==> config.mk <==
export PLATFORM = asap7
export DESIGN_NAME = mmapadd_sched
export DESIGN_NICKNAME = d
export VERILOG_FILES = /design/src/rtl/mmapadd_sched.sv
export SDC_FILE = /design/constraint.sdc
export NUM_CORES = 1
export LEC_CHECK = 0
export BUFFER_PORTS_ARGS = -buffer_cell BUFx2_ASAP7_75t_R
export CELL_PAD_IN_SITES_DETAIL_PLACEMENT = 1
export CELL_PAD_IN_SITES_GLOBAL_PLACEMENT = 1
export CORE_MARGIN = 2
export CORE_UTILIZATION = 33
export CORNER = WC
export DETAILED_ROUTE_END_ITERATION = 7
export PLACE_DENSITY = 0.86
export SLEW_MARGIN = 20
export SYNTH_ARGS = -nofsm -noshare
export SYNTH_HDL_FRONTEND = slang
export SYNTH_SLANG_ARGS = --single-unit
==> constraint.sdc <==
# times in ps, capacitances in fF
create_clock -name clk -period 400 [get_ports clk]
set_clock_uncertainty 10 [all_clocks]
set_input_delay 0 -clock clk [delete_from_list [all_inputs] [get_ports clk]]
set_output_delay 0 -clock clk [all_outputs]
set_load 0.5 [all_outputs]
==> src/rtl/mmapadd_sched.sv <==
// rtl/mmapadd_sched.sv - round-robin scheduler sharing one mMapAdd core between NREQ requesters
// Optional watchdog and stale-result absorption: define MMAPADD_SCHED_TIMEOUT_EN.
module mmapadd_sched #(
  parameter int NREQ    = 2,
  parameter int PTR_W   = 17,
  parameter int RES_W   = 32,
  parameter int TIMEOUT = 4095
) (
  input  logic                     clk,
  input  logic                     reset,
  input  logic [NREQ-1:0]          req_valid,
  output logic [NREQ-1:0]          req_ready,
  input  logic [NREQ*PTR_W-1:0]    req_m1,
  input  logic [NREQ*PTR_W-1:0]    req_m2,
  output logic [NREQ-1:0]          rsp_valid,
  input  logic [NREQ-1:0]          rsp_ready,
  output logic [RES_W-1:0]         rsp_data,
  output logic                     rsp_err,
  output logic                     core_go_d,
  input  logic                     core_go_r,
  output logic [PTR_W-1:0]         core_m1_d,
  input  logic                     core_m1_r,
  output logic [PTR_W-1:0]         core_m2_d,
  input  logic                     core_m2_r,
  input  logic [RES_W-1:0]         core_res_d,
  output logic                     core_res_r,
  output logic                     busy,
  output logic [$clog2(NREQ)-1:0]  cur_owner
);

  localparam int OW = $clog2(NREQ);

  typedef enum logic [1:0] {IDLE = 2'd0, ISSUE = 2'd1, WAIT = 2'd2, RESP = 2'd3} state_t;

  state_t           state;
  logic [OW-1:0]    last_grant;
  logic [OW-1:0]    owner;
  logic [OW-1:0]    gnt_idx;
  logic             gnt_any;
  logic             accept;
  logic             stale;
  logic [PTR_W-1:0] m1_q;
  logic [PTR_W-1:0] m2_q;
  logic             go_done, m1_done, m2_done;
  logic             go_xfer, m1_xfer, m2_xfer;
  logic             issue_done;
  logic [NREQ-1:0]  owner_bit;

  // Round-robin search starting one past the last requester served.
  always_comb begin : rr_pick
    int          idx;
    logic [OW-1:0] idx_w;
    idx     = 0;
    idx_w   = '0;
    gnt_any = 1'b0;
    gnt_idx = '0;
    for (int k = 1; k <= NREQ; k++) begin
      idx   = (int'(last_grant) + k) % NREQ;
      idx_w = OW'(idx);
      if (!gnt_any && req_valid[idx_w]) begin
        gnt_any = 1'b1;
        gnt_idx = idx_w;
      end
    end
  end

  assign accept = (state == IDLE) && !stale && gnt_any;

  always_comb begin
    req_ready = '0;
    if (accept) req_ready[gnt_idx] = 1'b1;
  end

  assign go_xfer    = (state == ISSUE) && !go_done && core_go_r;
  assign m1_xfer    = (state == ISSUE) && !m1_done && core_m1_r;
  assign m2_xfer    = (state == ISSUE) && !m2_done && core_m2_r;
  assign issue_done = (go_done | go_xfer) & (m1_done | m1_xfer) & (m2_done | m2_xfer);

  assign core_go_d  = (state == ISSUE) && !go_done;
  assign core_m1_d  = {m1_q[PTR_W-1:1], (state == ISSUE) && !m1_done};
  assign core_m2_d  = {m2_q[PTR_W-1:1], (state == ISSUE) && !m2_done};
  assign core_res_r = (state == WAIT) || stale;
  assign busy       = (state != IDLE);
  assign cur_owner  = owner;
  assign owner_bit  = NREQ'(1) << owner;

`ifdef MMAPADD_SCHED_TIMEOUT_EN
  localparam int CW = $clog2(TIMEOUT + 1);
  logic [CW-1:0] wd_cnt;
  logic          wd_fire;

  // A result landing on the final cycle of WAIT still wins over the watchdog.
  assign wd_fire = ((state == ISSUE) || ((state == WAIT) && !core_res_d[0]))
                   && (wd_cnt == CW'(TIMEOUT - 1));
`else
  assign stale   = 1'b0;
  assign rsp_err = 1'b0;
`endif

  always_ff @(posedge clk or posedge reset) begin
    if (reset) begin
      state      <= IDLE;
      last_grant <= OW'(NREQ - 1);
      owner      <= '0;
      m1_q       <= '0;
      m2_q       <= '0;
      go_done    <= 1'b0;
      m1_done    <= 1'b0;
      m2_done    <= 1'b0;
      rsp_valid  <= '0;
      rsp_data   <= '0;
`ifdef MMAPADD_SCHED_TIMEOUT_EN
      wd_cnt     <= '0;
      stale      <= 1'b0;
      rsp_err    <= 1'b0;
`endif
    end else begin
      case (state)
        IDLE: begin
          if (accept) begin
            owner <= gnt_idx;
            m1_q  <= req_m1[gnt_idx*PTR_W +: PTR_W];
            m2_q  <= req_m2[gnt_idx*PTR_W +: PTR_W];
            state <= ISSUE;
          end
        end
        ISSUE: begin
          if (issue_done) begin
            go_done <= 1'b0;
            m1_done <= 1'b0;
            m2_done <= 1'b0;
            state   <= WAIT;
          end else begin
            go_done <= go_done | go_xfer;
            m1_done <= m1_done | m1_xfer;
            m2_done <= m2_done | m2_xfer;
          end
        end
        WAIT: begin
          if (core_res_d[0]) begin
            rsp_data  <= core_res_d;
            rsp_valid <= owner_bit;
            state     <= RESP;
          end
        end
        RESP: begin
          if (rsp_ready[owner]) begin
            last_grant <= owner;
            rsp_valid  <= '0;
`ifdef MMAPADD_SCHED_TIMEOUT_EN
            rsp_err    <= 1'b0;
`endif
            state      <= IDLE;
          end
        end
        default: state <= IDLE;
      endcase
`ifdef MMAPADD_SCHED_TIMEOUT_EN
      if (stale && core_res_d[0]) stale <= 1'b0;
      if (state == IDLE) wd_cnt <= '0;
      else if (state == ISSUE || state == WAIT) wd_cnt <= wd_cnt + 1'b1;
      // Abandon the job; the core's eventual answer is swallowed via stale.
      if (wd_fire) begin
        state     <= RESP;
        rsp_data  <= '0;
        rsp_err   <= 1'b1;
        rsp_valid <= owner_bit;
        stale     <= 1'b1;
        go_done   <= 1'b0;
        m1_done   <= 1'b0;
        m2_done   <= 1'b0;
      end
`endif
    end
  end

endmodule

==> asap7_excerpts/config.mk <==
# Some lines of asap7/config.mk
# A value set with ?= is a default, which the design's own settings replace.
export DONT_USE_CELLS          = *x1p*_ASAP7* *xp*_ASAP7*
export DONT_USE_CELLS          += SDF* ICG*
export IO_PLACER_H             ?= M4
export IO_PLACER_V             ?= M5
export MIN_ROUTING_LAYER       ?= M2
export MIN_CLK_ROUTING_LAYER   ?= M4
export MAX_ROUTING_LAYER       ?= M7
==> asap7_excerpts/tech.lef <==
# Some lines of asap7/lef/asap7_tech_1x_201209.lef
LAYER M2
  TYPE ROUTING ;
  DIRECTION HORIZONTAL ;
  WIDTH 0.018 ;
  PITCH 0.045 0.036 ;
END M2
LAYER M3
  TYPE ROUTING ;
  DIRECTION VERTICAL ;
  PITCH 0.036 ;
  WIDTH 0.018 ;
END M3
LAYER M4
  TYPE ROUTING ;
  DIRECTION HORIZONTAL ;
  PITCH 0.048 ;
  WIDTH 0.024 ;
END M4
LAYER M5
  TYPE ROUTING ;
  DIRECTION VERTICAL ;
  PITCH 0.048 ;
  WIDTH 0.024 ;
END M5
LAYER M6
  TYPE ROUTING ;
  DIRECTION HORIZONTAL ;
  PITCH 0.064 ;
  WIDTH 0.032 ;
END M6
LAYER M7
  TYPE ROUTING ;
  DIRECTION VERTICAL ;
  PITCH 0.064 ;
  WIDTH 0.032 ;
  TYPE ROUTING ;
  DIRECTION VERTICAL ;
END M7
# Some lines of asap7/lef/asap7sc7p5t_28_R_1x_220121a.lef
SITE asap7sc7p5t
  CLASS CORE ;
  SIZE 0.054 BY 0.270 ;
END asap7sc7p5t
==> asap7_excerpts/setRC.tcl <==
# Some lines of asap7/setRC.tcl
# Resistance in kohm and capacitance in fF, per um of wire. Final timing uses extracted values instead.
set_layer_rc -layer M2 -resistance 4.62311E-02 -capacitance 1.84542E-01
set_layer_rc -layer M3 -resistance 3.63251E-02 -capacitance 1.53955E-01
set_layer_rc -layer M4 -resistance 2.03083E-02 -capacitance 1.89434E-01
set_layer_rc -layer M5 -resistance 1.93005E-02 -capacitance 1.71593E-01
set_layer_rc -layer M6 -resistance 1.18619E-02 -capacitance 1.76146E-01
set_layer_rc -layer M7 -resistance 1.25311E-02 -capacitance 1.47030E-01
set_wire_rc -signal -resistance 3.23151E-02 -capacitance 1.73323E-01
set_wire_rc -clock -resistance 5.13971E-02 -capacitance 1.44549E-01
==> asap7_excerpts/cells.lib <==
/* Parts of the Liberty data used for synthesis and timing (excerpt, values as in the source).
   Cells: for some kinds of gate, the type with the most instances after synthesis of run 1. Some
   cells of the worst setup path after layout of run 1 are included. Some of that path's arcs have
   their delay table, in full. Where several tables fit an arc's edges, the slowest sets its delay;
   tables that set no delay on this path are left out. Units and nominal conditions, the same in
   each file, are given once. Other cells, attributes and tables are omitted. */
/* asap7/lib/NLDM/asap7sc7p5t_AO_RVT_SS_nldm_211120.lib.gz */
library (asap7sc7p5t_AO_RVT_SS_nldm_211120) {
  delay_model : table_lookup;
  capacitive_load_unit (1,ff);
  leakage_power_unit : "1pW";
  time_unit : "1ps";
  voltage_unit : "1V";
  nom_temperature : 100;
  nom_voltage : 0.63;
  operating_conditions (PVT_0P63V_100C) {
    process : 1;
    temperature : 100;
    voltage : 0.63;
  }
  lu_table_template (delay_template_7x7_x1) {
    variable_1 : input_net_transition;
    variable_2 : total_output_net_capacitance;
  }
  cell (AO222x2_ASAP7_75t_R) {
    area : 0.17496;
    leakage_power () {
      value : 2685.17;
    }
    pin (Y) {
      direction : output;
      function : "(A1 * A2) + (B1 * B2) + (C1 * C2)";
    }
    pin (A1) {
      direction : input;
      capacitance : 0.505873;
      rise_capacitance : 0.501948;
      fall_capacitance : 0.505873;
    }
    pin (A2) {
      direction : input;
      capacitance : 0.476042;
      rise_capacitance : 0.476042;
      fall_capacitance : 0.475;
    }
    pin (B1) {
      direction : input;
      capacitance : 0.502801;
      rise_capacitance : 0.49837;
      fall_capacitance : 0.502801;
    }
    pin (B2) {
      direction : input;
      capacitance : 0.460242;
      rise_capacitance : 0.460242;
      fall_capacitance : 0.458465;
    }
    pin (C1) {
      direction : input;
      capacitance : 0.547447;
      rise_capacitance : 0.547447;
      fall_capacitance : 0.546457;
    }
    pin (C2) {
      direction : input;
      capacitance : 0.504078;
      rise_capacitance : 0.504078;
      fall_capacitance : 0.498613;
    }
  }
  cell (AO32x1_ASAP7_75t_R) {
    area : 0.11664;
    pin (Y) {
      direction : output;
      function : "(A1 * A2 * A3) + (B1 * B2)";
      timing () {
        related_pin : "B2";
        timing_sense : positive_unate;
        timing_type : combinational;
        when : "(A1 * A2 * !A3 * B1)";
        cell_fall (delay_template_7x7_x1) {
          index_1 ("5, 10, 20, 40, 80, 160, 320");
          index_2 ("0.72, 1.44, 2.88, 5.76, 11.52, 23.04, 46.08");
          values ( \
            "42.9323, 48.2336, 56.9465, 72.187, 100.718, 156.754, 268.307", \
            "44.4481, 49.647, 58.4521, 73.6474, 102.145, 158.284, 269.819", \
            "47.0937, 52.4011, 61.1537, 76.3831, 104.921, 160.962, 272.519", \
            "53.621, 58.9036, 67.6824, 83.0006, 111.521, 167.487, 279.052", \
            "65.0846, 70.5443, 79.3017, 94.5786, 123.129, 179.145, 290.715", \
            "82.0286, 87.7715, 96.9908, 112.626, 141.536, 197.53, 309.071", \
            "104.2, 110.498, 120.296, 136.332, 165.185, 221.596, 333.37" \
          );
        }
      }
    }
    pin (A1) {
      direction : input;
      capacitance : 0.466978;
      rise_capacitance : 0.464106;
      fall_capacitance : 0.466978;
    }
    pin (A2) {
      direction : input;
      capacitance : 0.382854;
      rise_capacitance : 0.382854;
      fall_capacitance : 0.380172;
    }
    pin (A3) {
      direction : input;
      capacitance : 0.431154;
      rise_capacitance : 0.431154;
      fall_capacitance : 0.427334;
    }
    pin (B1) {
      direction : input;
      capacitance : 0.415392;
      rise_capacitance : 0.415392;
      fall_capacitance : 0.415157;
    }
    pin (B2) {
      direction : input;
      capacitance : 0.373094;
      rise_capacitance : 0.373094;
      fall_capacitance : 0.368904;
    }
  }
}
/* asap7/lib/NLDM/asap7sc7p5t_INVBUF_RVT_SS_nldm_220122.lib.gz */
library (asap7sc7p5t_INVBUF_RVT_SS_nldm_211120) {
  lu_table_template (delay_template_7x7_x1) {
    variable_1 : input_net_transition;
    variable_2 : total_output_net_capacitance;
  }
  cell (BUFx3_ASAP7_75t_R) {
    area : 0.08748;
    pin (Y) {
      direction : output;
      function : "A";
      timing () {
        related_pin : "A";
        timing_sense : positive_unate;
        timing_type : combinational;
        cell_fall (delay_template_7x7_x1) {
          index_1 ("5, 10, 20, 40, 80, 160, 320");
          index_2 ("1.44, 2.88, 5.76, 11.52, 23.04, 46.08, 92.16");
          values ( \
            "24.8193, 28.1881, 33.8516, 43.8214, 62.7618, 100.097, 174.548", \
            "26.432, 29.8185, 35.4588, 45.4512, 64.3912, 101.754, 176.216", \
            "30.0864, 33.4763, 39.1304, 49.1311, 68.0859, 105.434, 179.877", \
            "37.0392, 40.4033, 46.0787, 56.0753, 74.8951, 112.239, 186.67", \
            "47.6339, 51.3206, 57.2445, 67.4644, 86.3942, 123.388, 197.774", \
            "61.529, 65.5229, 72.0153, 82.5057, 101.724, 138.992, 212.794", \
            "79.2514, 83.8899, 91.0093, 102.165, 121.673, 158.937, 233.361" \
          );
        }
      }
    }
    pin (A) {
      direction : input;
      capacitance : 0.587707;
      rise_capacitance : 0.587656;
      fall_capacitance : 0.587707;
    }
  }
  cell (INVx1_ASAP7_75t_R) {
    area : 0.04374;
    leakage_power () {
      value : 707.158;
    }
    pin (Y) {
      direction : output;
      function : "!A";
    }
    pin (A) {
      direction : input;
      capacitance : 0.578766;
      rise_capacitance : 0.578766;
      fall_capacitance : 0.578112;
    }
  }
}
/* asap7/lib/NLDM/asap7sc7p5t_SEQ_RVT_SS_nldm_220123.lib */
library (asap7sc7p5t_SEQ_RVT_SS_nldm_220123) {
  cell (DFFASRHQNx1_ASAP7_75t_R) {
    area : 0.37908;
    leakage_power () {
      value : 4004.39;
    }
    pin (QN) {
      direction : output;
      function : "IQN";
    }
    pin (CLK) {
      direction : input;
      capacitance : 0.433982;
      rise_capacitance : 0.433982;
      fall_capacitance : 0.433396;
    }
    pin (D) {
      direction : input;
      capacitance : 0.527811;
      rise_capacitance : 0.527811;
      fall_capacitance : 0.521693;
    }
    pin (RESETN) {
      direction : input;
      capacitance : 0.704025;
      rise_capacitance : 0.704025;
      fall_capacitance : 0.701066;
    }
    pin (SETN) {
      direction : input;
      capacitance : 1.02641;
      rise_capacitance : 1.02641;
      fall_capacitance : 1.0259;
    }
    ff (IQN,IQNN) {
      clear : "!SETN";
      clocked_on : "CLK";
      next_state : "!D";
      preset : "!RESETN";
    }
  }
}
/* asap7/lib/NLDM/asap7sc7p5t_SIMPLE_RVT_SS_nldm_211120.lib.gz */
library (asap7sc7p5t_SIMPLE_RVT_SS_nldm_211120) {
  cell (NAND2x1_ASAP7_75t_R) {
    area : 0.08748;
    leakage_power () {
      value : 1019.9;
    }
    pin (Y) {
      direction : output;
      function : "(!A) + (!B)";
    }
    pin (A) {
      direction : input;
      capacitance : 0.924899;
      rise_capacitance : 0.924899;
      fall_capacitance : 0.89242;
    }
    pin (B) {
      direction : input;
      capacitance : 0.924444;
      rise_capacitance : 0.924352;
      fall_capacitance : 0.924444;
    }
  }
}
# The excerpt's cells in the synthesized netlist of run 1
[synth_cell_usage]
columns = ["cell_type", "count", "total_area_um2"]
rows = [
  ["INVx1", 75, 3.280],
  ["DFFASRHQNx1", 73, 27.673],
  ["NAND2x1", 38, 3.324],
  ["AO222x2", 32, 5.599],
  ["BUFx3", 3, 0.262],
  ["AO32x1", 2, 0.233],
  ["other types (21)", 80, 7.859],
  ["total", 303, 48.231],
]

# Slew, load and delay along the final worst setup path of run 1
# Extracted parasitics: loads include the wires, and delays are computed at the effective capacitance, not at the whole load.
[layout_path_start]
path_kind = "flip-flop to flip-flop"
launch_clock_arrival_ps = 89.9
[layout_arcs]
columns = ["cell_type", "pins", "edge_in_out", "input_wire_delay_ps", "input_slew_ps", "load_cap_fF", "cell_delay_ps"]
rows = [
  ["DFFASRHQNx1", "CLK -> QN", "rise -> fall", 0.0, 30.2, 2.11, 105.3],
  ["BUFx2", "A -> Y", "fall -> fall", 0.3, 52.9, 1.16, 42.6],
  ["OR3x2", "B -> Y", "fall -> fall", 0.1, 14.6, 5.69, 71.0],
  ["BUFx3", "A -> Y", "fall -> fall", 0.4, 45.9, 18.29, 67.3],
  ["AND2x2", "B -> Y", "fall -> fall", 1.9, 72.9, 0.42, 46.6],
  ["AO32x1", "B2 -> Y", "fall -> fall", 0.0, 12.8, 0.96, 46.9],
]
[layout_capture]
t_arrival_ps = 472.3
required_time_ps = 477.0
path_slack_ps = 4.7

==> metrics.md, run 1 <==
| Metric | Value |
|---|---|
| Status | `complete, but fails checks` |
| Failing checks | `negative hold slack` |
| Final period util | `0.9882` |
| First-pass GRT wire length | `2.616 mm` |
| Worst R2R Setup Slack | `5 ps` |
| Clk root buf | `BUFx4` |
| Share of layout cells above drive strength 1 | `0.6721` |
| Worst path top cell family by delay | `simple AND/OR/NAND/NOR gates` |
| CTS Buf Count | `9` |
| Synth top area share | `0.5738` |
| TritonRoute pass-1 iters | `4` |
| RSZ-0062 raised after global routing | `yes` |
| Crit-path max cell delay | `105 ps` |
| Post-synthesis cell type count | `27` |
| Largest net degree at the start of global routing | `36` |
| Synth area leader | `DFFASRHQNx1` |
| Pleak | `905.7 nW` |
| Maximum clock frequency | `2.530 GHz` |
| Vias in the first global route | `4,815` |
| Fin. max-slew vios | `0` |
| Tmin final | `395.3 ps` |
| IO Port Bufs | `178` |
| M3 Wirelength | `1.364 mm` |
| Crit. End Element | `register` |
| Row count | `44` |
| Wl on M2 | `635 um` |
| Core area | `142.4 sq um` |
| Ports | `184` |
| CP max stage cell | `DFFASRHQNx1` |
| Worst Path Required | `477 ps` |
| Finished Cell Area | `89.87 sq um` |
| CTS tree | `done` |
| H-tree depth | `3` |
| Area grow syn2layout | `86.33%` |
| Final Hold Viols | `18` |
| Largest cells by area after synthesis | `DFFASRHQNx1 57%, AO222x2 12%, NAND2x1 6.9%` |
| HP Class | `in2reg` |
| GRT Util Overall | `0.08065` |
| Kind of critical path | `reg2reg` |
| CP cell instances | `BUFx2, OR3x2, BUFx3, AND2x2, AO32x1` |
| Placed Area | `66.38 sq um` |
| Detailed placement HPWL | `1.198 mm` |
| Residual DRC | `0` |
| Maximum vdd ir drop | `2.591 mV` |
| Number of antenna diodes | `0` |
| Syn Area/Cell | `0.1592 sq um` |
| Total Die Area | `258.9 sq um` |
| Layout net count | `961` |
| Sequential share of the synthesized area | `0.5738` |
| Die Span X | `16.09 um` |
| GRT Residual Overflow | `0` |
| Via count | `5,712` |
| Slew headroom | `0.2992` |
| Cell Pwr Density | `10,180 mW/mm^2` |
| M4 WL | `233 um` |
| CTS clk-pin slew, worst paths | `35 ps` |
| Ys Warns | `1` |
| Final ANT Viol Nets | `0` |
| DRT iter0 DRCs | `132` |
| CTS Buffer Depth | `2` |
| CP bufs+invs | `2` |
| Wirelength per Cell | `2.616 um` |
| Routed vias/inst | `6.064` |
| Synth Cell Area | `48.23 sq um` |
| Chip height | `16.09 um` |
| Mapped Cells | `303` |
| Clock Sinks | `73` |
| Worst hold slack | `-8.341 ps` |
| Worst slew pin tran | `224.2 ps` |
| Crit-path max FO | `19` |
| Crit path DAT | `472 ps` |
| Startpoint types | `register` |
| Synthesis-stage register bit count | `73` |
| Setup violators final | `0` |
| Post-Route WL | `2.464 mm` |
| Starting Density | `0.3387` |
| GPL Wtd Cong | `0.5623` |
| Worst skew pair latency | `92 ps` |
| Number of max-cap violations | `0` |
## logic make-up after synthesis
kind of cell,after synthesis,share of synthesized area
buffers and inverters,96,0.1064
flip-flops,73,0.5738
AO/OA/AOI/OAI,77,0.2158
AND/OR/NAND/NOR,55,0.1022
other,2,0.001814
## through the flow
step                      std cells  TNS (ps)  total power (W)  utilization  setup slack (ps)
after floorplan                 375         0        0.0005772            -             23.61
after global placement          633         0        0.0007049       0.4661             25.86
after detailed placement        633         0        0.0007150       0.4661             21.47
after CTS                       780         0        0.0008577       0.5456             3.693
after global routing            942    -45.88        0.0009456       0.6310            -7.547
final                           942         0        0.0009149       0.6310             4.701
## area by class of cell
cell class / count / area (sq um)
well taps: 88 / 2.566
inverters: 76 / 3.397
repair buffers: 486 / 36.20
flip-flops and latches: 73 / 27.67
clock buffers: 13 / 1.443
multi-input cells: 132 / 15.35
fillers: 1233 / 52.55
tie cells: 74 / 3.237
## path summary, 6_finish.rpt
path	startpoint	cells past startpoint	to
worst max-delay path	state[1]	5	rsp_valid[0]
worst min-delay path	req_m1[30]	4	m1_q[13]
worst max register to register	state[1]	5	rsp_valid[0]
worst min register to register	rsp_data[0]	1	rsp_data[0]
max in group asynchronous	reset	7	rsp_data[31]
min in group asynchronous	reset	6	last_grant
## cell usage after synthesis (all sizes together)
cell type,number
AOI21,1
OR3,3
DFFASRHQN,73
AO32,2
AND3,4
BUF,20
TIELO,1
OA21,31
AO22,1
AO222,32
TIEHI,1
OA211,1
OAI21,2
INV,76
OA22,1
AO211,1
AND4,3
NAND2,38
NOR2,2
AO21,5
AND2,5
## flip-flops by register name, indices dropped and copies added (netlist names), 2 cells and up
name,count
m1_q,16
m2_q,16
rsp_data,32
rsp_valid,2
state,2
## per-layer routing
| metal | track usage | share of wire |
|---|---|---|
| M2 | 0.1326 | 0.26 |
| M7 | 0 | 0.0053 |
| M6 | 0 | 0 |
| M5 | 0.04979 | 0.088 |
| M3 | 0.1733 | 0.55 |
| M4 | 0.03802 | 0.095 |
## worst min-delay path: stages
cell     delay (ps)
BUFx2            24
BUFx2            27
BUFx2            26
AO222x2          43
## repair_timing
| action | CTS | global route |
|---|---|---|
| pin swaps | 0 | 0 |
| setup buffers | 3 | 2 |
| endpoints found under the hold margin | 103 | 56 |
| endpoints found under the setup margin | 2 | 15 |
| gates resized for setup | 4 | 8 |
| hold buffers | 131 | 158 |
| cloned | 0 | 2 |
## power breakdown
group | internal, W | total (W) | leakage [nW] | switching (W)
Sequential | 0.000286 | 0.000336 | 181 | 0.0000491
Combinational | 0.000272 | 0.000473 | 701 | 0.000201
Clock | 0.0000502 | 0.000106 | 24.3 | 0.0000557
Total | 0.000608 | 0.000915 | 906 | 0.000306
## cell usage in the layout, fill, tap and decap left out, types with 4 or more instances in the layout
master	count
BUFx2	477
INVx1	74
DFFASRHQNx1	73
TIEHIx1	73
NAND2x1	38
AO222x2	32
OA21x2	31
BUFx4	11
AO21x1	5
AND2x2	4
AND3x1	4
BUFx3	4
(Power assumes the default switching activity.)
==> run 2: changes to the inputs <==
--- a/config.mk
+++ b/config.mk
@@ -8,11 +8,11 @@
 export BUFFER_PORTS_ARGS = -buffer_cell BUFx2_ASAP7_75t_R
 export CELL_PAD_IN_SITES_DETAIL_PLACEMENT = 1
 export CELL_PAD_IN_SITES_GLOBAL_PLACEMENT = 1
-export CORE_MARGIN = 2
-export CORE_UTILIZATION = 33
+export CORE_UTILIZATION = 35
 export CORNER = WC
 export DETAILED_ROUTE_END_ITERATION = 7
-export PLACE_DENSITY = 0.86
+export GPL_ROUTABILITY_DRIVEN = 0
+export PLACE_DENSITY = 0.87
 export SLEW_MARGIN = 20
 export SYNTH_ARGS = -nofsm -noshare
 export SYNTH_HDL_FRONTEND = slang
==> constraint.sdc (replaced) <==
# times in ps, capacitances in fF
create_clock -name clk -period 448 [get_ports clk]
set_clock_uncertainty 10 [all_clocks]
set_input_delay 0 -clock clk [delete_from_list [all_inputs] [get_ports clk]]
set_output_delay 0 -clock clk [all_outputs]
set_load 0.5 [all_outputs]
==> run 2 against run 1 <==
Effect of this change: the run now ends clean; clock power down 9%; final cell count is 1.3% lower; worst hold slack better by 13 ps; non-clock buffer count decreased by 11; final area decreased by 1.2%; largest cell class unchanged; via count fell by 0.33%; sequential share of layout area rose by 0.39 points; combinational power increased by 1%; critical path depth fell by 1.
==> metrics.md, run 2 (same netlist as run 1, synthesis figures left out) <==
| Metric | Value |
|---|---|
| Status | `finished, final reports clean` |
| CTS clk-pin slew, worst paths | `34 ps (about the same)` |
| Clock Sinks | `73 (unchanged)` |
| Final ANT Viol Nets | `0 (unchanged)` |
| Final period util | `0.9851` |
| Worst R2R Setup Slack | `13 ps (+9 ps)` |
| R2R depth | `6 (+1)` |
| H-tree depth | `3 (unchanged)` |
| Slew headroom | `0.3003 (+0.001055)` |
| Post_cts resized | `0 (-4)` |
| Ports | `184 (unchanged)` |
| Clk root buf | `BUFx4` |
| Setup TNS | `0 ps (unchanged)` |
| Post-Route WL | `2.315 mm (-6.0%)` |
| Via count | `5,693 (-0.33%)` |
| Crit path DAT | `431 ps (-41 ps)` |
| Cell Pwr Density | `9877 mW/mm^2 (-3.0%)` |
| Worst r2r src | `last_grant` |
| CTS Buffer Depth | `2 (unchanged)` |
| TritonRoute pass-1 iters | `4 (unchanged)` |
| Number of max-cap violations | `0 (unchanged)` |
| Kind of critical path | `reg2out` |
| Starting Density | `0.3562 (+0.01750)` |
| Row count | `43 (-2.3%)` |
| Area grow syn2layout | `84.01%` |
| CTS Buf Count | `9 (unchanged)` |
| Crit. End Element | `output pin` |
| Crit-path max FO | `33 (+14)` |
| Final Hold Viols | `0 (-18)` |
| Setup violators final | `0 (unchanged)` |
| Routed vias/inst | `6.122 (+0.95%)` |
| Most flop-heavy register | `rsp_data` |
| Worst skew pair latency | `92 ps (about the same)` |
| Share of layout cells above drive strength 1 | `0.6671 (-0.005070)` |
| DRT iter0 DRCs | `107 (-19%)` |
| Largest net degree at the start of global routing | `34 (-5.6%)` |
| Finished Layout Cells | `930 (-1.3%)` |
| CTS tree | `done` |
| Layout net count | `950 (-1.1%)` |
| Fillers | `1,177 (-4.5%)` |
| Detailed placement HPWL | `1.067 mm (-11%)` |
| Pleak | `887.4 nW (-2.0%)` |
| Final Util | `0.6554 (+0.02432)` |
| Number of flip-flops in the largest register | `32 (unchanged)` |
| Vias in the first global route | `4,846 (+0.64%)` |
| Total Die Area | `188.7 sq um (-27%)` |
| HP Class | `in2async` |
| Worst Path Required | `438 ps (-39 ps)` |
| Chip height | `13.74 um (-15%)` |
| Number of antenna diodes | `0 (unchanged)` |
| Biggest regs | `rsp_data: 32 flops, m1_q: 16 flops, m2_q: 16 flops` |
| Die Span X | `13.74 um (-15%)` |
| Worst reg2reg endpoint | `m2_q[6]` |
| Maximum clock frequency | `2.266 GHz` |
| IO Port Bufs | `178 (unchanged)` |
| Worst slew pin tran | `223.9 ps (-0.3376 ps)` |
| Worst hold slack | `4.626 ps (+12.97 ps)` |
| Commonest non-fill, non-tap cell in the layout | `BUFx2` |
| Maximum vdd ir drop | `3.273 mV (+26%)` |
| Fin. max-slew vios | `0 (unchanged)` |
| Wirelength per Cell | `2.489 um (-4.8%)` |
| GRT Residual Overflow | `0 (unchanged)` |
| Core area | `135.4 sq um (-4.9%)` |
| Residual DRC | `0 (unchanged)` |
| GRT Util Overall | `0.1020 (+0.02132)` |
| Startpoint types | `register` |
| Placed Instances | `633 (unchanged)` |
| Tmin final | `441.3 ps` |
| First-pass GRT wire length | `2.416 mm (-7.6%)` |
| Most frequent cells in the layout | `467 x BUFx2, 74 x INVx1, 73 x DFFASRHQNx1, 73 x TIEHIx1, 38 x NAND2x1` |
run 2: report_power, final:
part	switching, W	internal (W)
clock network	0.0000515	0.0000450
logic	0.000196	0.000281
registers	0.0000464	0.000256
run 2: through the flow:
stage	total power [W]	setup slack, ps	area [sq um]
global placement	0.0006253	45.85	66.62
global route	0.0009027	-4.556	88.75
floorplan	0.0005154	71.61	51.39
CTS	0.0007886	15.41	77.73
finish	0.0008765	6.657	88.75
detailed placement	0.0006363	38.24	66.62
run 2: worst max path at each step:
stage / from / to / slack (ps) / cells after the start
finish: last_grant / req_ready[0] / 7 / 4
global route: last_grant / req_ready[0] / -5 / 4
CTS: state[0] / rsp_data[25] / 15 / 6
detailed placement: state[0] / rsp_data[25] / 38 / 5
global placement: state[0] / rsp_data[25] / 46 / 5
floorplan: state[0] / rsp_data[12] / 72 / 6
run 2: per-layer routing:
metal  GRT usage  vias up  wire length [um]
M3        0.2226      495              1286
M5       0.06539        0               217
M2        0.1839     3009               632
M1             -     2008                 -
M7             0        -                 0
M6             0        0                 0
M4       0.02664      181               179
run 2: what timing repair did:
action                                 4_1_cts  5_1_grt
hold buffers                               132      149
setup endpoints to repair                    0        2
endpoints found under the hold margin      104       40
setup buffers                                0        2
run 2: area by class of cell:
type,count,area [sq um],share of cell area
Tap cell,86,2.508,0.02826
Inverter,76,3.397,0.03828
Sequential cell,73,27.67,0.3118
Tie cell,74,3.237,0.03647
Clock buffer,14,1.487,0.01676
Multi-Input combinational cell,132,15.34,0.1728
Timing Repair Buffer,475,35.11,0.3956
run 2: worst max-delay path: stages, from the launching register on:
cell and delay (ps):
DFFASRHQNx1 115, NAND2x1 34, AND4x1 51, BUFx3 75, BUFx2 55
==> run 3: changes to the inputs <==
--- a/config.mk
+++ b/config.mk
@@ -5,14 +5,14 @@
 export SDC_FILE = /design/constraint.sdc
 export NUM_CORES = 1
 export LEC_CHECK = 0
-export BUFFER_PORTS_ARGS = -buffer_cell BUFx2_ASAP7_75t_R
 export CELL_PAD_IN_SITES_DETAIL_PLACEMENT = 1
 export CELL_PAD_IN_SITES_GLOBAL_PLACEMENT = 1
 export CORE_UTILIZATION = 35
 export CORNER = WC
 export DETAILED_ROUTE_END_ITERATION = 7
+export DONT_BUFFER_PORTS = 1
 export GPL_ROUTABILITY_DRIVEN = 0
-export PLACE_DENSITY = 0.87
+export PLACE_DENSITY = 0.71
 export SLEW_MARGIN = 20
 export SYNTH_ARGS = -nofsm -noshare
 export SYNTH_HDL_FRONTEND = slang
==> run 3 against run 2 <==
Effect of this change: the flow now finishes with violations (negative hold slack); sequential share of layout area is 8.0 points higher; register-to-register slack better by 5 ps; fmax grew 2.8%; routed wire length is 37% lower; first-iteration DRC count down 22%; non-clock buffer count is 249 lower; final area shrank 20%; sequential power down 2%.
==> metrics.md, run 3 (same netlist as run 1, synthesis figures left out) <==
| Metric | Value |
|---|---|
| Worst Hold Depth | `2` |
| GRT Residual Overflow | `0 (unchanged)` |
| Core area | `135.4 sq um (unchanged)` |
| Maximum clock frequency | `2.330 GHz (+2.8%)` |
| Fillers | `945 (-20%)` |
| Biggest regs | `rsp_data: 32 flops, m1_q: 16 flops, m2_q: 16 flops` |
| Worst skew pair latency | `92 ps (about the same)` |
| Vias in the first global route | `3,641 (-25%)` |
| Status | `complete, but fails checks` |
| Multi-input gate area | `15.34 sq um (unchanged)` |
| Commonest non-fill, non-tap cell in the layout | `BUFx2` |
| Via count | `4,185 (-26%)` |
| Area grow syn2layout | `46.58%` |
| Clock Sinks | `73 (unchanged)` |
| Detailed placement HPWL | `834.9 um (-22%)` |
| CTS tree | `done` |
| Largest net degree at the start of global routing | `38 (+12%)` |
| GRT Util Overall | `0.07824 (-0.02373)` |
| Finished Layout Cells | `683 (-27%)` |
| Area taken by flip-flops and latches | `27.67 sq um (unchanged)` |
| Hold Crit Start | `req_m2[23]` |
| Worst Path Required | `500 ps (+62 ps)` |
| Crit path DAT | `481 ps (+50 ps)` |
| Fin. max-slew vios | `0 (unchanged)` |
| Pleak | `625.6 nW (-29%)` |
| CTS Buf Count | `9 (unchanged)` |
| Worst r2r src | `state[0]` |
| Wl on M2 | `440 um (-30%)` |
| TritonRoute pass-1 iters | `4 (unchanged)` |
| GR Util M4 | `0.03059 (+0.003954)` |
| H-tree depth | `3 (unchanged)` |
| Most frequent cells in the layout | `220 x BUFx2, 74 x INVx1, 73 x DFFASRHQNx1, 73 x TIEHIx1, 38 x NAND2x1` |
| R2R depth | `3 (-3)` |
| Placed Instances | `449 (-29%)` |
| Ports | `184 (unchanged)` |
| Tmin final | `429.2 ps (-12.13 ps)` |
| CP bufs+invs | `1 (-1)` |
| WHS Endpoint | `m2_q[6]` |
| Worst slew pin tran | `193.6 ps (-30.27 ps)` |
| Row count | `43 (unchanged)` |
| Worst R2R Setup Slack | `19 ps (+5 ps)` |
| HP Class | `in2reg` |
| Clk root buf | `BUFx4` |
| Wirelength per Cell | `2.152 um (-14%)` |
| RSZ-0062 raised after global routing | `no` |
| Kind of critical path | `reg2reg` |
| Chip height | `13.74 um (unchanged)` |
| Die Span X | `13.74 um (unchanged)` |
| M3 Wirelength | `753 um (-41%)` |
| GR Util M2 | `0.1462 (-0.03777)` |
| Final period util | `0.9581 (-0.02708)` |
| Grt peak-use layer | `M3` |
| CTS clk-pin slew, worst paths | `37 ps (+4 ps)` |
| Final ANT Viol Nets | `0 (unchanged)` |
| Layout net count | `701 (-26%)` |
| Failing checks | `negative hold slack` |
| Number of antenna diodes | `0 (unchanged)` |
| Crit-path max cell delay | `125 ps (+10 ps)` |
| Setup TNS | `0 ps (unchanged)` |
| Crit. End Element | `register` |
| M3 usage | `0.1510 (-0.07160)` |
| Share of layout cells above drive strength 1 | `0.5293 (-0.1377)` |
| Post-Route WL | `1.470 mm (-37%)` |
| Crit-path max FO | `34 (+3.0%)` |
| CP max stage cell | `AND4x2` |
| Most flop-heavy register | `rsp_data` |
| Total Die Area | `188.7 sq um (unchanged)` |
| Residual DRC | `0 (unchanged)` |
| Maximum vdd ir drop | `3.541 mV (+8.2%)` |
| Slew headroom | `0.3949 (+0.09461)` |
| Setup violators final | `0 (unchanged)` |
| Worst reg2reg endpoint | `m1_q[12]` |
| DRT iter0 DRCs | `83 (-22%)` |
| CTS Buffer Depth | `2 (unchanged)` |
| Worst hold slack | `-66.52 ps (-71.14 ps)` |
| CP cell instances | `BUFx2, AND4x2, AO222x2` |
| First-pass GRT wire length | `1.875 mm (-22%)` |
| Routed vias/inst | `6.127 (about the same)` |
| Startpoint types | `register` |
| Number of flip-flops in the largest register | `32 (unchanged)` |
| Number of max-cap violations | `0 (unchanged)` |
| Worst path depth | `3 (-1)` |
| Worst path top cell family by delay | `simple AND/OR/NAND/NOR gates` |
| Starting Density | `0.3562 (unchanged)` |
| IO Port Bufs | `0 (-100%)` |
| M4 WL | `122 um (-32%)` |
| Cell Pwr Density | `10,250 mW/mm^2 (+3.8%)` |
| Final Hold Viols | `37 (+37)` |
## run 3: changes by cell type in the layout (fill, tap and decap cells not counted)
| cell | previous run | this run |
|---|---|---|
| INVx4 | 1 | 2 |
| BUFx6f | 5 | 3 |
| BUFx2 | 467 | 220 |
| INVx3 | 1 | 4 |
| BUFx3 | 5 | 1 |
| BUFx5 | 1 | 2 |
| BUFx8 | 2 | 3 |
## run 3: routing by layer
layer,part of all wire,up-vias
M1,-,1512
M3,0.51,324
M4,0.083,138
M5,0.10,0
M7,0,-
M6,0,0
M2,0.30,2211
## run 3: stage by stage
step                total power, W  area [sq um]  hold WS, ps  setup WS (ps)  utilization
floorplan                0.0005154         51.39        4.846          71.61            -
global placement         0.0005392         52.98        5.011          39.36       0.3913
detailed placement       0.0005434         52.98        5.192          35.61       0.3913
CTS                      0.0006856         62.31       -93.44          27.44       0.4602
global route             0.0007531         70.70       -73.66          3.476       0.5221
finish                   0.0007247         70.70       -66.52          18.79       0.5221
## run 3: layout make-up
cell class,instances,area share
Clock buffer,12,0.02042
Tap cell,86,0.03547
Inverter,76,0.04805
Clock inverter,4,0.004331
Tie cell,74,0.04578
Timing Repair Buffer,226,0.2376
Multi-Input combinational cell,132,0.2170
Sequential cell,73,0.3914
## run 3: timing repair
item	4_1_cts	5_1_grt
setup buffers	0	0
hold buffers	103	115
hold endpoints to repair	110	71
## run 3: worst max path at each step
stage             start      endpoint  slack, ps
2_1_floorplan  state[0]  rsp_data[12]         72
3_3_place_gp   state[0]      m1_q[12]         39
3_5_place_dp   state[0]      m1_q[13]         36
4_1_cts        state[0]   rsp_data[5]         27
5_1_grt        state[0]  rsp_data[19]          3
6_report       state[0]      m1_q[12]         19
## run 3: power by group
group | leakage (nW) | internal (W) | total [W] | switching (W)
clock | 29.3 | 0.0000488 | 0.000102 | 0.0000532
combinational | 416 | 0.000187 | 0.000326 | 0.000139
sequential | 181 | 0.000255 | 0.000296 | 0.0000408
total | 626 | 0.000491 | 0.000725 | 0.000233
